[config.mk]
export PLATFORM = ihp-sg13g2
export DESIGN_NAME = ahb_lite_master
export DESIGN_NICKNAME = d
export VERILOG_FILES = /design/src/rtl/ahb_pkg.sv /design/src/rtl/ahb_lite_master.sv
export SDC_FILE = /design/constraint.sdc
export NUM_CORES = 1
export LEC_CHECK = 0
export BUFFER_PORTS_ARGS = -buffer_cell sg13g2_buf_2
export CAP_MARGIN = 20
export CORE_MARGIN = 20
export CORE_UTILIZATION = 25
export CTS_CLUSTER_DIAMETER = 30
export DETAILED_ROUTE_END_ITERATION = 8
export GPL_ROUTABILITY_DRIVEN = 0
export SYNTH_ARGS = -nofsm -noshare
export SYNTH_HDL_FRONTEND = slang
export SYNTH_SLANG_ARGS = --single-unit
[constraint.sdc]
create_clock -name HCLK -period 3.73 [get_ports HCLK]
set_clock_uncertainty 0.15 [all_clocks]
set_input_delay 0.1865 -clock HCLK [delete_from_list [all_inputs] [get_ports HCLK]]
set_output_delay 0.1865 -clock HCLK [all_outputs]
set_load 0.02 [all_outputs]
[src/rtl/ahb_pkg.sv]
// Shared AHB-Lite encodings and the stage-A command record used by the master.
package ahb_pkg;

  localparam logic [1:0] HTRANS_IDLE   = 2'b00;
  localparam logic [1:0] HTRANS_BUSY   = 2'b01;
  localparam logic [1:0] HTRANS_NONSEQ = 2'b10;
  localparam logic [1:0] HTRANS_SEQ    = 2'b11;

  localparam logic [2:0] HSIZE_BYTE = 3'b000;
  localparam logic [2:0] HSIZE_HALF = 3'b001;
  localparam logic [2:0] HSIZE_WORD = 3'b010;

  localparam logic [1:0] HRESP_OKAY  = 2'b00;
  localparam logic [1:0] HRESP_ERROR = 2'b01;

  typedef struct packed {
    logic        write;
    logic [31:0] addr;
    logic [2:0]  size;
    logic [31:0] wdata;
  } a_cmd_t;

endpackage

[src/rtl/ahb_lite_master.sv]
// AHB-Lite initiator: valid/ready commands become pipelined single NONSEQ
// transfers, with wait-state stalls and two-cycle ERROR cancel-and-reissue.
module ahb_lite_master
  import ahb_pkg::*;
#(
  parameter int CNT_W = 8
) (
  input  logic             HCLK,
  input  logic             HRESET,
  input  logic             cmd_valid,
  output logic             cmd_ready,
  input  logic             cmd_write,
  input  logic [31:0]      cmd_addr,
  input  logic [2:0]       cmd_size,
  input  logic [31:0]      cmd_wdata,
  output logic             rsp_valid,
  output logic [31:0]      rsp_rdata,
  output logic             rsp_err,
  output logic [CNT_W-1:0] err_count,
  output logic [31:0]      HADDR,
  output logic [1:0]       HTRANS,
  output logic [2:0]       HSIZE,
  output logic             HWRITE,
  output logic [31:0]      HWDATA,
  input  logic [31:0]      HRDATA,
  input  logic             HREADY,
  input  logic [1:0]       HRESP
);

  logic        a_vld;
  a_cmd_t      a_q;
  logic        d_vld;
  logic        d_write;
  logic [31:0] d_wdata;

  logic err, accept, d_done, a_adv;
  logic unused_hresp;

  assign unused_hresp = HRESP[1];

  // ERROR seen in the data phase cancels the pending address phase at once.
  assign err    = d_vld & HRESP[0];
  assign d_done = d_vld & HREADY;
  assign a_adv  = a_vld & HREADY & ~err;

  assign cmd_ready = ~a_vld | (HREADY & ~err);
  assign accept    = cmd_valid & cmd_ready;

  assign HTRANS = (a_vld & ~err) ? HTRANS_NONSEQ : HTRANS_IDLE;
  assign HADDR  = a_q.addr;
  assign HSIZE  = a_q.size;
  assign HWRITE = a_q.write;
  assign HWDATA = d_vld ? d_wdata : 32'h0;

  always_ff @(posedge HCLK or posedge HRESET) begin
    if (HRESET) begin
      a_vld     <= 1'b0;
      a_q       <= '0;
      d_vld     <= 1'b0;
      d_write   <= 1'b0;
      d_wdata   <= '0;
      rsp_valid <= 1'b0;
      rsp_rdata <= '0;
      rsp_err   <= 1'b0;
      err_count <= '0;
    end else begin
      rsp_valid <= d_done;
      rsp_rdata <= (d_done & ~d_write) ? HRDATA : 32'h0;
      rsp_err   <= d_done & HRESP[0];

      if (HREADY) d_vld <= a_adv;
      if (a_adv) begin
        d_write <= a_q.write;
        d_wdata <= a_q.wdata;
      end

      // An empty A may load even during a stall; a full A only empties when it advances.
      if (accept) begin
        a_vld       <= 1'b1;
        a_q.write   <= cmd_write;
        a_q.addr    <= cmd_addr;
        a_q.size    <= cmd_size;
        a_q.wdata   <= cmd_wdata;
      end else if (a_adv) begin
        a_vld <= 1'b0;
      end

      if (d_done & err & (err_count != {CNT_W{1'b1}}))
        err_count <= err_count + 1'b1;
    end
  end

endmodule
# Word level (Yosys, flattened, before mapping)
# Cells that the tools add are included.
# totals
ff_bits	145
# op_classes
n_addsub	1
eq_ne	1
mux	5
n_bitwise	15
n_reduce_logical	1
# ops
operator	n
two-way mux 32 bit	2
bitwise AND 1 bit	11
adder 8 x 1 -> 8 bit (second input constant)	1
!= test 8 bit (second input constant)	1
inverter 1 bit	3
two-way mux 1 bit	2
two-way mux 2 bit	1
nonzero test 2 bit	1
OR 1 bit	1

# Logic depth before layout (Yosys ltp)
# Gate-level depths: netlist of run 1.
# logic_depth
word_depth	6
depth_mapped	7
depth_no_buf	4

# Least setup slack after synthesis of run 1
# No wires, ideal clock.
# synth_timing
path_type	register to register
from	reg d_vld
to	reg a_q (netlist bit HWRITE)
setup_ns	0.119
arrival_ns	1.084
t_required_ns	3.461
path_slack_ns	2.377
stages_incl_launch_ff	8
n_path_buf	3
synth_period_minus_slack_ns	1.353
path_cell_list	dfrbpq_1 buf_2 and2_1 o21ai_1 nand2_2 buf_4 buf_4 mux2_1
# synth_via
elab_chain_len	5
# synth_rtl
item	line	rtl
from (decl)	ahb_lite_master.sv:32	logic d_vld;
from (signal assigned)	ahb_lite_master.sv:71	if (HREADY) d_vld <= a_adv;
bitwise AND 1 bit	ahb_lite_master.sv:42	assign err = d_vld & HRESP[0];
inverter 1 bit	ahb_lite_master.sv:46	assign cmd_ready = ~a_vld | (HREADY & ~err);
bitwise AND 1 bit	ahb_lite_master.sv:46	
OR 1 bit	ahb_lite_master.sv:46	
named net cmd_ready	ahb_lite_master.sv:11	output logic cmd_ready,
bitwise AND 1 bit	ahb_lite_master.sv:47	assign accept = cmd_valid & cmd_ready;
to (decl)	ahb_lite_master.sv:31	a_cmd_t a_q;
# The timed path passes the listed nets, and every way through them passes these cells.
# A chain may end at the register's enable or synchronous reset.

# Worst setup path after layout of run 1
# layout_timing
from	reg d_vld
to	reg a_q[17] in the netlist's numbering
# layout_via
elab_chain_len	5
# layout_rtl
item	line
bitwise AND 1 bit	ahb_lite_master.sv:42
inverter 1 bit	ahb_lite_master.sv:46
bitwise AND 1 bit	ahb_lite_master.sv:46
OR 1 bit	ahb_lite_master.sv:46
bitwise AND 1 bit	ahb_lite_master.sv:47
# Every way passes these cells.

==> metrics.log, run 1 <==
[metrics] P_int: 4170 uW
[metrics] global-route wire length before repair: 35700 microns
[metrics] DP HPWL: 17400 microns
[metrics] peak fanout along the critical path: 8
[metrics] count of mapped cells out of synthesis: 406
[metrics] TritonCTS clock tree: done
[metrics] leakage power: 1.73 uW
[metrics] total routed wirelength: 24500 microns
[metrics] number of global-route vias before repair: 4645
[metrics] Sum Neg Setup Slack: 0 ns
[metrics] filler cell count: 2404
[metrics] Top Ports: 219
[metrics] overflow left after global routing: 0
[metrics] largest stage delay on the critical path: 0.28 ns
[metrics] number of warnings issued by yosys: 1
[metrics] # diodes: 0
[metrics] Reg clk slew, reported paths: 0.03 ns
[metrics] setup repair after global routing missed its margin: no
[metrics] total of buffers placed on input and output ports: 216
[metrics] portion of the clock cycle consumed by the worst path in the final layout: 50.7%
[metrics] violated checks: max-fanout violations
[metrics] share of the synthesized area in compound gates (AO/OA/AOI/OAI): 0.773%
[metrics] Max clock buf depth: 3
[metrics] Via Count: 4076
[metrics] Core Rows: 53
[metrics] combinational share of power: 13.8%
[metrics] worst-case headroom to the max-slew limit: 88.9%
[metrics] switching share of power: 19.3%
[metrics] Floorplan Core Area: 40700 sq um
[metrics] drt wl/cell: 31.4 microns
[metrics] count of final hold-check violations: 0
[metrics] net switching power of the design: 994 uW
[metrics] depth of the CTS H-tree: 5
[metrics] number of clock sinks: 145
[metrics] Slowest-stage cell, CP: sg13g2_dfrbpq_1
[metrics] most area-hungry cell type in the Yosys netlist: sg13g2_dfrbpq_1
[metrics] DRC: 0
[metrics] post-layout net count: 874
[metrics] number of distinct library cells after synthesis: 20
[metrics] number of buffers inserted to repair setup after CTS: 0
[metrics] result of the run: finished with violations
[metrics] flip-flop and latch count after synthesis: 145
[metrics] buffer type at the clock tree root: sg13g2_buf_8
[metrics] number of instances resized during post-cts repair: 0
[metrics] final antenna-violating net count: 0
[metrics] fraction of final layout cells with drive strength greater than 1: 34.1%
[metrics] top post-synthesis cells by area: sg13g2_dfrbpq_1 (69%), sg13g2_mux2_1 (18%), sg13g2_and2_1 (5.9%)
[metrics] fraction of the mapped netlist area in simple logic gates: 7.73%
[metrics] die area: 59200 sq um
[metrics] type of element launching the critical path: register
[metrics] cell with the most instances after synthesis: sg13g2_dfrbpq_1
[metrics] number of max-fanout violations in the final report: 1
[metrics] capturing element type of the critical path: register
[metrics] Well-Tap Cells: 0
[metrics] die extent in x: 243 microns
[metrics] initial core utilization: 25.4%
[metrics] number of vias per cell after detailed routing: 5.22
[metrics] leading cell types by count after synthesis: sg13g2_dfrbpq_1 (145), sg13g2_mux2_1 (104), sg13g2_and2_1 (67)
[metrics] cell seen most often among critical-path stages: sg13g2_buf_1
[metrics] floorplan die height: 243 microns
[metrics] Max rail drop VDD: 0.00264 V
[metrics] area share of the largest cell type after synthesis: 68.8%
[metrics] initial antenna violation count: 0
[metrics] violation count after the first detailed-route iteration: 137
[metrics] max frequency: 528 MHz
[metrics] xor and xnor area share after synthesis: 0%
[metrics] Critical Setup Path Class: reg -> reg
[metrics] dominant register cell in the synthesized netlist: sg13g2_dfrbpq_1
[metrics] GR Util All Layers: 5.47%
[metrics] part of the total power dissipated in the clock network: 35.6%
[metrics] post-synthesis net count: 512
[metrics] worst hold slack: 0.0838 ns
[metrics] largest family of logic cells by synthesized area: multiplexers
[metrics] synthesis-to-layout area growth: 49.8%
[metrics] final count of pins violating max slew: 0
[metrics] Worst Tran Pin Value: 0.279 ns
[metrics] number of violations of the max-capacitance limit: 0
[metrics] Sequential Power Share: 50.6%
[metrics] setup-violating endpoint count in the final report: 0
[metrics] Post-Syn Area: 10300 sq um
[metrics] endpoint required time on the critical path: 3.82 ns
[metrics] mean area per synthesized cell: 25.4 sq um
[metrics] sequence of cells on the critical path: and2_1, o21ai_1, nand2_2, buf_1, buf_1, buf_1, mux2_1
[metrics] data arrival time of the critical path: 1.99 ns
[metrics] clock latency of the later-clocked register in the worst-skew pair: 0.37 ns
[metrics] Tmin final: 1.89 ns
[metrics] Hold Buf Count CTS: 104
[metrics] number of buffers inserted during clock tree synthesis: 49
[metrics] 1st-pass router iterations: 4
[metrics] maximum number of pins on one net before global-route repair: 17
[metrics] proportion of synthesized chip area in sequential cells: 68.8%
[metrics] HP Class: in -> async
[metrics] portion of netlist area occupied by mux cells: 18.3%
[metrics] pwr dens: 334 nW/um^2
## cells in the final DEF, fill, tap and decap left out, types with 2 or more instances in the layout
cell	netlist	routed
sg13g2_nand2b_1	2	2
sg13g2_buf_8	0	33
sg13g2_a21oi_1	4	4
sg13g2_nand2_1	4	4
sg13g2_buf_2	7	216
sg13g2_nor2_1	6	6
sg13g2_dlygate4sd3_1	0	104
sg13g2_buf_16	0	16
sg13g2_a21o_1	2	2
sg13g2_inv_1	5	20
sg13g2_and2_1	67	67
sg13g2_dfrbpq_1	145	145
sg13g2_mux2_1	104	104
sg13g2_buf_1	44	45
sg13g2_nor2b_1	3	3
sg13g2_nand3_1	3	3
sg13g2_o21ai_1	2	2
## power by group through the flow
stage	combinational, uW	sequential [uW]	clock, uW
CTS	720	2620	1880
finish	713	2610	1840
global placement	643	2630	0
detailed placement	650	2630	0
floorplan	394	2630	0
global route	771	2640	1970
## worst max-delay path: cells and delay by family, from the launching register on
kind                   cells  cell delay [ns]
buffers and inverters      3             0.73
DFF                        1             0.28
and+or+nand+nor            2             0.28
muxes                      1             0.21
AOI/OAI and AO/OA          1             0.11
## state kept, by name, summed over array words and instances (netlist names)
register   flops
rsp_err        1
rsp_valid      1
d_wdata       32
HWRITE         1
HADDR         32
a_vld          1
err_count      8
a_q           32
d_vld          1
rsp_rdata     32
HSIZE          3
d_write        1
## routing by layer
metal	wire length, microns	part of all wire (%)	vias up	GRT usage, %
Metal3	11100	45	22	8.91
Metal4	191	0.78	0	0
Metal2	13200	54	1873	13.4
Metal1	-	-	2181	-
Metal5	0	0	-	0
## metrics by stage
| step | util, % | setup slack, ns | instances | area [sq um] | total power [uW] |
|---|---|---|---|---|---|
| floorplan | - | 0.713 | 406 | 10300 | 3030 |
| global placement | 30.0 | 1.79 | 613 | 12200 | 3270 |
| detailed placement | 30.0 | 1.79 | 613 | 12200 | 3280 |
| CTS | 38.0 | 1.75 | 781 | 15500 | 5210 |
| global route | 38.0 | 1.63 | 781 | 15500 | 5380 |
| finish | 38.0 | 1.84 | 781 | 15500 | 5160 |
## logic make-up after synthesis
group,count (synthesis)
other,1
multiplexers,104
AND/OR/NAND/NOR,89
AO/OA/AOI/OAI,8
flip-flops,145
buffers and inverters,59
## final cells by class
type / instances / area [sq um] / area share (%)
clock buffer: 49 / 1500 / 9.72
clock inverter: 15 / 81.6 / 0.528
inverter: 5 / 27.2 / 0.176
multi-input combinational: 201 / 2770 / 17.9
sequential: 145 / 7100 / 45.9
tie: 1 / 7.26 / 0.0469
timing repair buffer: 365 / 3980 / 25.8
## path summary, 6_finish.rpt
| path | slack, ns | depth (start not counted) | startpoint | endpoint |
|---|---|---|---|---|
| setup / recovery | 1.84 | 7 | d_vld | a_q[17] |
| hold / removal | 0.08 | 2 | HRESET | a_q[14] |
| setup reg to reg | 1.84 | 7 | d_vld | a_q[17] |
| hold reg to reg | 0.16 | 1 | a_q[14] | d_wdata[14] |
| max in group asynchronous | 2.58 | 5 | HRESET | a_q[2] |
| min in group HCLK | 0.16 | 1 | a_q[14] | d_wdata[14] |
No activity file was read; power rests on OpenSTA's default activity.
==> run 2, diff against run 1 <==
- clock period: 3.73 -> 1.7 ns (I/O delays scaled with it)
==> metrics.log, run 2 (synthesis gave the netlist of run 1 again) <==
[metrics] number of global-route vias before repair: 4627 (-0.39%)
[metrics] GR Util All Layers: 5.38% (-0.095 points)
[metrics] initial antenna violation count: 0 (unchanged)
[metrics] die area: 59200 sq um (unchanged)
[metrics] leakage power: 1.72 uW (-0.53%)
[metrics] Worst Tran Pin Value: 0.269 ns (-0.00991 ns)
[metrics] worst-case headroom to the max-slew limit: 89.3% (+0.40 points)
[metrics] Max rail drop VDD: 0.00571 V (+120%)
[metrics] number of buffers inserted to repair setup after CTS: 0 (unchanged)
[metrics] capturing element type of the critical path: output port
[metrics] clock latency of the later-clocked register in the worst-skew pair: 0.36 ns (about the same)
[metrics] Top Ports: 219 (unchanged)
[metrics] total of buffers placed on input and output ports: 216 (unchanged)
[metrics] buffer type at the clock tree root: sg13g2_buf_8
[metrics] floorplan die height: 243 microns (unchanged)
[metrics] Via Count: 4071 (-0.12%)
[metrics] HP Class: in -> async
[metrics] leading cell type in the layout, fill and taps excluded: sg13g2_buf_2
[metrics] initial core utilization: 25.4% (unchanged)
[metrics] Tmin final: 1.46 ns
[metrics] peak fanout along the critical path: 8 (unchanged)
[metrics] power consumption: 11300 uW (+120%)
[metrics] pwr dens: 727 nW/um^2 (+120%)
[metrics] # diodes: 0 (unchanged)
[metrics] worst hold slack: -0.000501 ns (-0.0843 ns)
[metrics] Reg clk slew, reported paths: 0.03 ns (about the same)
[metrics] post-layout net count: 885 (+1.3%)
[metrics] 1st-pass router iterations: 4 (unchanged)
[metrics] DRC: 0 (unchanged)
[metrics] number of violations of the max-capacitance limit: 0 (unchanged)
[metrics] Critical Setup Path Class: reg -> out
[metrics] count of final hold-check violations: 2 (+2)
[metrics] overflow left after global routing: 0 (unchanged)
[metrics] Max clock buf depth: 3 (unchanged)
[metrics] number of instances resized during post-cts repair: 0 (unchanged)
[metrics] type of element launching the critical path: register
[metrics] TritonCTS clock tree: done
[metrics] final antenna-violating net count: 0 (unchanged)
[metrics] filler cell count: 2404 (unchanged)
[metrics] data arrival time of the critical path: 1.22 ns (-0.77 ns)
[metrics] synthesis-to-layout area growth: 51.0%
[metrics] violation count after the first detailed-route iteration: 91 (-34%)
[metrics] endpoint required time on the critical path: 1.46 ns (-2.36 ns)
[metrics] number of clock sinks: 145 (unchanged)
[metrics] Hold Buf Count CTS: 106 (+1.9%)
[metrics] Finished Core Util: 38.3% (+0.30 points)
[metrics] Well-Tap Cells: 0 (unchanged)
[metrics] number of max-fanout violations in the final report: 1 (unchanged)
[metrics] die extent in x: 243 microns (unchanged)
[metrics] global-route wire length before repair: 35300 microns (-1.0%)
[metrics] max frequency: 686 MHz
[metrics] portion of the clock cycle consumed by the worst path in the final layout: 85.7%
[metrics] final count of pins violating max slew: 0 (unchanged)
[metrics] number of vias per cell after detailed routing: 5.14 (-1.5%)
[metrics] violated checks: negative hold slack, max-fanout violations
[metrics] setup repair after global routing missed its margin: no
[metrics] Floorplan Core Area: 40700 sq um (unchanged)
[metrics] most frequent cells in the layout: sg13g2_buf_2 (219), sg13g2_dfrbpq_1 (145), sg13g2_dlygate4sd3_1 (106)
[metrics] maximum number of pins on one net before global-route repair: 17 (unchanged)
[metrics] total routed wirelength: 24200 microns (-1.1%)
[metrics] fraction of final layout cells with drive strength greater than 1: 34.3% (+0.28 points)
[metrics] Sum Neg Setup Slack: 0 ns (unchanged)
[metrics] result of the run: finished with violations
[metrics] number of buffers inserted during clock tree synthesis: 49 (unchanged)
[metrics] Core Rows: 53 (unchanged)
[metrics] depth of the CTS H-tree: 5 (unchanged)
[metrics] DP HPWL: 17700 microns (+2.0%)
[metrics] setup-violating endpoint count in the final report: 0 (unchanged)
[metrics] drt wl/cell: 30.6 microns (-2.5%)
run 2: path summary, 6_finish.rpt:
path,startpoint,endpoint,slack [ns],cells after the start
worst max-delay path,d_vld,HWDATA[20],0.24,4
worst min-delay path,HRESET,HSIZE[1],-0.0005,3
worst max register to register,d_vld,HADDR[3],0.27,6
worst min register to register,a_q[3],d_wdata[3],0.16,1
max in group asynchronous,HRESET,rsp_rdata[11],1.01,5
min in group HCLK,HRDATA[9],rsp_rdata[9],0.09,3
run 2: worst max-delay path, stage by stage (launching register included):
cell,delay [ns]
sg13g2_dfrbpq_1,0.25
sg13g2_buf_1,0.21
sg13g2_buf_1,0.18
sg13g2_and2_1,0.12
sg13g2_buf_2,0.10
run 2: where the power goes:
| group | switching, uW | internal (uW) | total, uW |
|---|---|---|---|
| Sequential | 254 | 5490 | 5740 |
| Combinational | 709 | 861 | 1570 |
| Clock | 1220 | 2810 | 4030 |
run 2: layer usage:
layer	vias up	wire [microns]	track usage [%]
Metal5	-	0	0
Metal4	0	137	0
Metal1	2210	-	-
Metal2	1849	13200	13.2
Metal3	12	10900	8.76
run 2: per-stage QoR:
stage / worst slack [ns] / instance area [sq um] / instances
after global placement: 0.299 / 12300 / 622
after floorplan: 0.347 / 10300 / 406
after detailed placement: 0.274 / 12300 / 622
final: 0.243 / 15600 / 792
after global routing: 0.0947 / 15600 / 792
after CTS: 0.197 / 15600 / 792
run 2: area by class of cell:
cell class              instances  area (sq um)  share of cell area, %
tie cells                       1          7.26                 0.0465
repair buffers                376          4100                   26.3
flip-flops and latches        145          7100                   45.5
clock inverters                15          81.6                  0.523
clock buffers                  49          1500                   9.64
multi-input cells             201          2770                   17.7
inverters                       5          32.7                  0.209
==> run 3, diff against run 2 <==
- RECOVER_POWER: default -> 50
==> metrics.log, run 3 (synthesis gave the netlist of run 1 again) <==
[metrics] pwr dens: 730 nW/um^2 (+0.40%)
[metrics] depth of the CTS H-tree: 5 (unchanged)
[metrics] Reg clk slew, reported paths: 0.03 ns (about the same)
[metrics] Slowest-stage cell, CP: sg13g2_dfrbpq_1
[metrics] die extent in x: 243 microns (unchanged)
[metrics] Worst Tran Pin Value: 0.270 ns (+0.000380 ns)
[metrics] buffers and inverters on the worst path: 3 (unchanged)
[metrics] number of buffers inserted during clock tree synthesis: 49 (unchanged)
[metrics] capturing element type of the critical path: output port
[metrics] number of violations of the max-capacitance limit: 0 (unchanged)
[metrics] initial antenna violation count: 0 (unchanged)
[metrics] final antenna-violating net count: 0 (unchanged)
[metrics] GR Util All Layers: 5.38% (unchanged)
[metrics] number of vias per cell after detailed routing: 5.13 (-0.27%)
[metrics] cell seen most often among critical-path stages: sg13g2_buf_1
[metrics] TritonCTS clock tree: done
[metrics] Core Rows: 53 (unchanged)
[metrics] total of buffers placed on input and output ports: 216 (unchanged)
[metrics] final count of pins violating max slew: 0 (unchanged)
[metrics] buffer type at the clock tree root: sg13g2_buf_8
[metrics] post-layout net count: 885 (unchanged)
[metrics] overflow left after global routing: 0 (unchanged)
[metrics] global-route wire length before repair: 35300 microns (unchanged)
[metrics] worst-case headroom to the max-slew limit: 89.2% (about the same)
[metrics] Max rail drop VDD: 0.00571 V (about the same)
[metrics] HP Class: in -> reg
[metrics] initial core utilization: 25.4% (unchanged)
[metrics] Well-Tap Cells: 0 (unchanged)
[metrics] drt wl/cell: 30.5 microns (-0.33%)
[metrics] die area: 59200 sq um (unchanged)
[metrics] DRC: 0 (unchanged)
[metrics] clock latency of the later-clocked register in the worst-skew pair: 0.36 ns (about the same)
[metrics] Inst Count DP: 622 (unchanged)
[metrics] leakage power: 1.72 uW (about the same)
[metrics] Sum Neg Setup Slack: 0 ns (unchanged)
[metrics] Via Count: 4060 (-0.27%)
[metrics] family with the most delay on the worst path: buffers and inverters
[metrics] total routed wirelength: 24100 microns (-0.33%)
[metrics] setup repair after global routing missed its margin: no
[metrics] synthesis-to-layout area growth: 50.0%
[metrics] largest stage delay on the critical path: 0.25 ns (about the same)
[metrics] DP HPWL: 17700 microns (unchanged)
[metrics] result of the run: finished with violations
[metrics] fraction of final layout cells with drive strength greater than 1: 27.1% (-7.2 points)
[metrics] endpoint required time on the critical path: 1.46 ns (about the same)
[metrics] max frequency: 687 MHz (+0.15%)
[metrics] post-route non-filler standard cell count: 792 (unchanged)
[metrics] violation count after the first detailed-route iteration: 110 (+21%)
[metrics] number of clock sinks: 145 (unchanged)
[metrics] Critical Setup Path Class: reg -> out
[metrics] floorplan die height: 243 microns (unchanged)
[metrics] Floorplan Core Area: 40700 sq um (unchanged)
[metrics] sequence of cells on the critical path: buf_1, buf_1, and2_1, buf_2
[metrics] data arrival time of the critical path: 1.22 ns (about the same)
[metrics] Top Ports: 219 (unchanged)
[metrics] peak fanout along the critical path: 8 (unchanged)
[metrics] crit path setup slack, layout: 0.245 ns (+0.00219 ns)
[metrics] count of final hold-check violations: 0 (-2)
[metrics] Tmin final: 1.45 ns (-0.00219 ns)
[metrics] # diodes: 0 (unchanged)
[metrics] filler cell count: 2429 (+1.0%)
[metrics] most frequent cells in the layout: sg13g2_buf_2 (163), sg13g2_dfrbpq_1 (145), sg13g2_dlygate4sd3_1 (106)
[metrics] 1st-pass router iterations: 4 (unchanged)
[metrics] portion of the clock cycle consumed by the worst path in the final layout: 85.6% (-0.13 points)
[metrics] setup-violating endpoint count in the final report: 0 (unchanged)
[metrics] Worst Setup Slack post-DPL: 0.274 ns (unchanged)
[metrics] number of global-route vias before repair: 4627 (unchanged)
[metrics] power consumption: 11300 uW (-0.29%)
[metrics] violated checks: max-fanout violations
[metrics] number of max-fanout violations in the final report: 1 (unchanged)
[metrics] Max clock buf depth: 3 (unchanged)
[metrics] leading cell type in the layout, fill and taps excluded: sg13g2_buf_2
[metrics] type of element launching the critical path: register
[metrics] maximum number of pins on one net before global-route repair: 17 (unchanged)
run 3: power breakdown:
part	switching, uW	internal (uW)
logic	708	831
clock network	1220	2810
registers	251	5490
total	2180	9130
run 3: path summary, 6_finish.rpt:
path	slack, ns	start	end	depth (start not counted)
min in group asynchronous	0.16	HRESET	HADDR[9]	3
max in group asynchronous	0.83	HRESET	rsp_rdata[16]	5
worst max-delay path	0.25	d_vld	HWDATA[20]	4
worst max register to register	0.27	d_vld	HADDR[3]	6
worst min-delay path	0.1	HRDATA[9]	rsp_rdata[9]	3
worst min register to register	0.16	a_q[3]	d_wdata[3]	1
run 3: final cells by class:
class,instances,area [sq um],area share (%)
sequential,145,7100,45.9
timing repair buffer,376,4000,25.8
multi-input combinational,201,2770,17.9
clock buffer,49,1500,9.71
clock inverter,15,81.6,0.527
inverter,5,27.2,0.176
tie,1,7.26,0.0469
run 3: timing repair:
item / in CTS / in global routing
setup buffers: 0 / 0
hold buffers: 106 / 0
endpoints found under the hold margin: 107 / 0
resized for setup: 0 / 0
run 3: layer usage:
metal / global-route usage [%] / wire, microns / vias to the layer above
Metal2: 13.2 / 13300 / 1839
Metal4: 0 / 41 / 0
Metal5: 0 / 0 / -
Metal1: - / - / 2209
Metal3: 8.76 / 10800 / 12
run 3: worst min-delay path, stage by stage:
cell and delay, ns:
sg13g2_dlygate4sd3_1 0.36, sg13g2_buf_2 0.07, sg13g2_and2_1 0.06
run 3: stage by stage:
| stage | instance area [sq um] | hold WS [ns] | util, % |
|---|---|---|---|
| after floorplan | 10300 | 0.00882 | - |
| after global placement | 12300 | 0.0860 | 30.2 |
| after detailed placement | 12300 | 0.0871 | 30.2 |
| after CTS | 15600 | 0.00435 | 38.3 |
| after global routing | 15500 | 0.0612 | 38.1 |
| final | 15500 | 0.0970 | 38.1 |
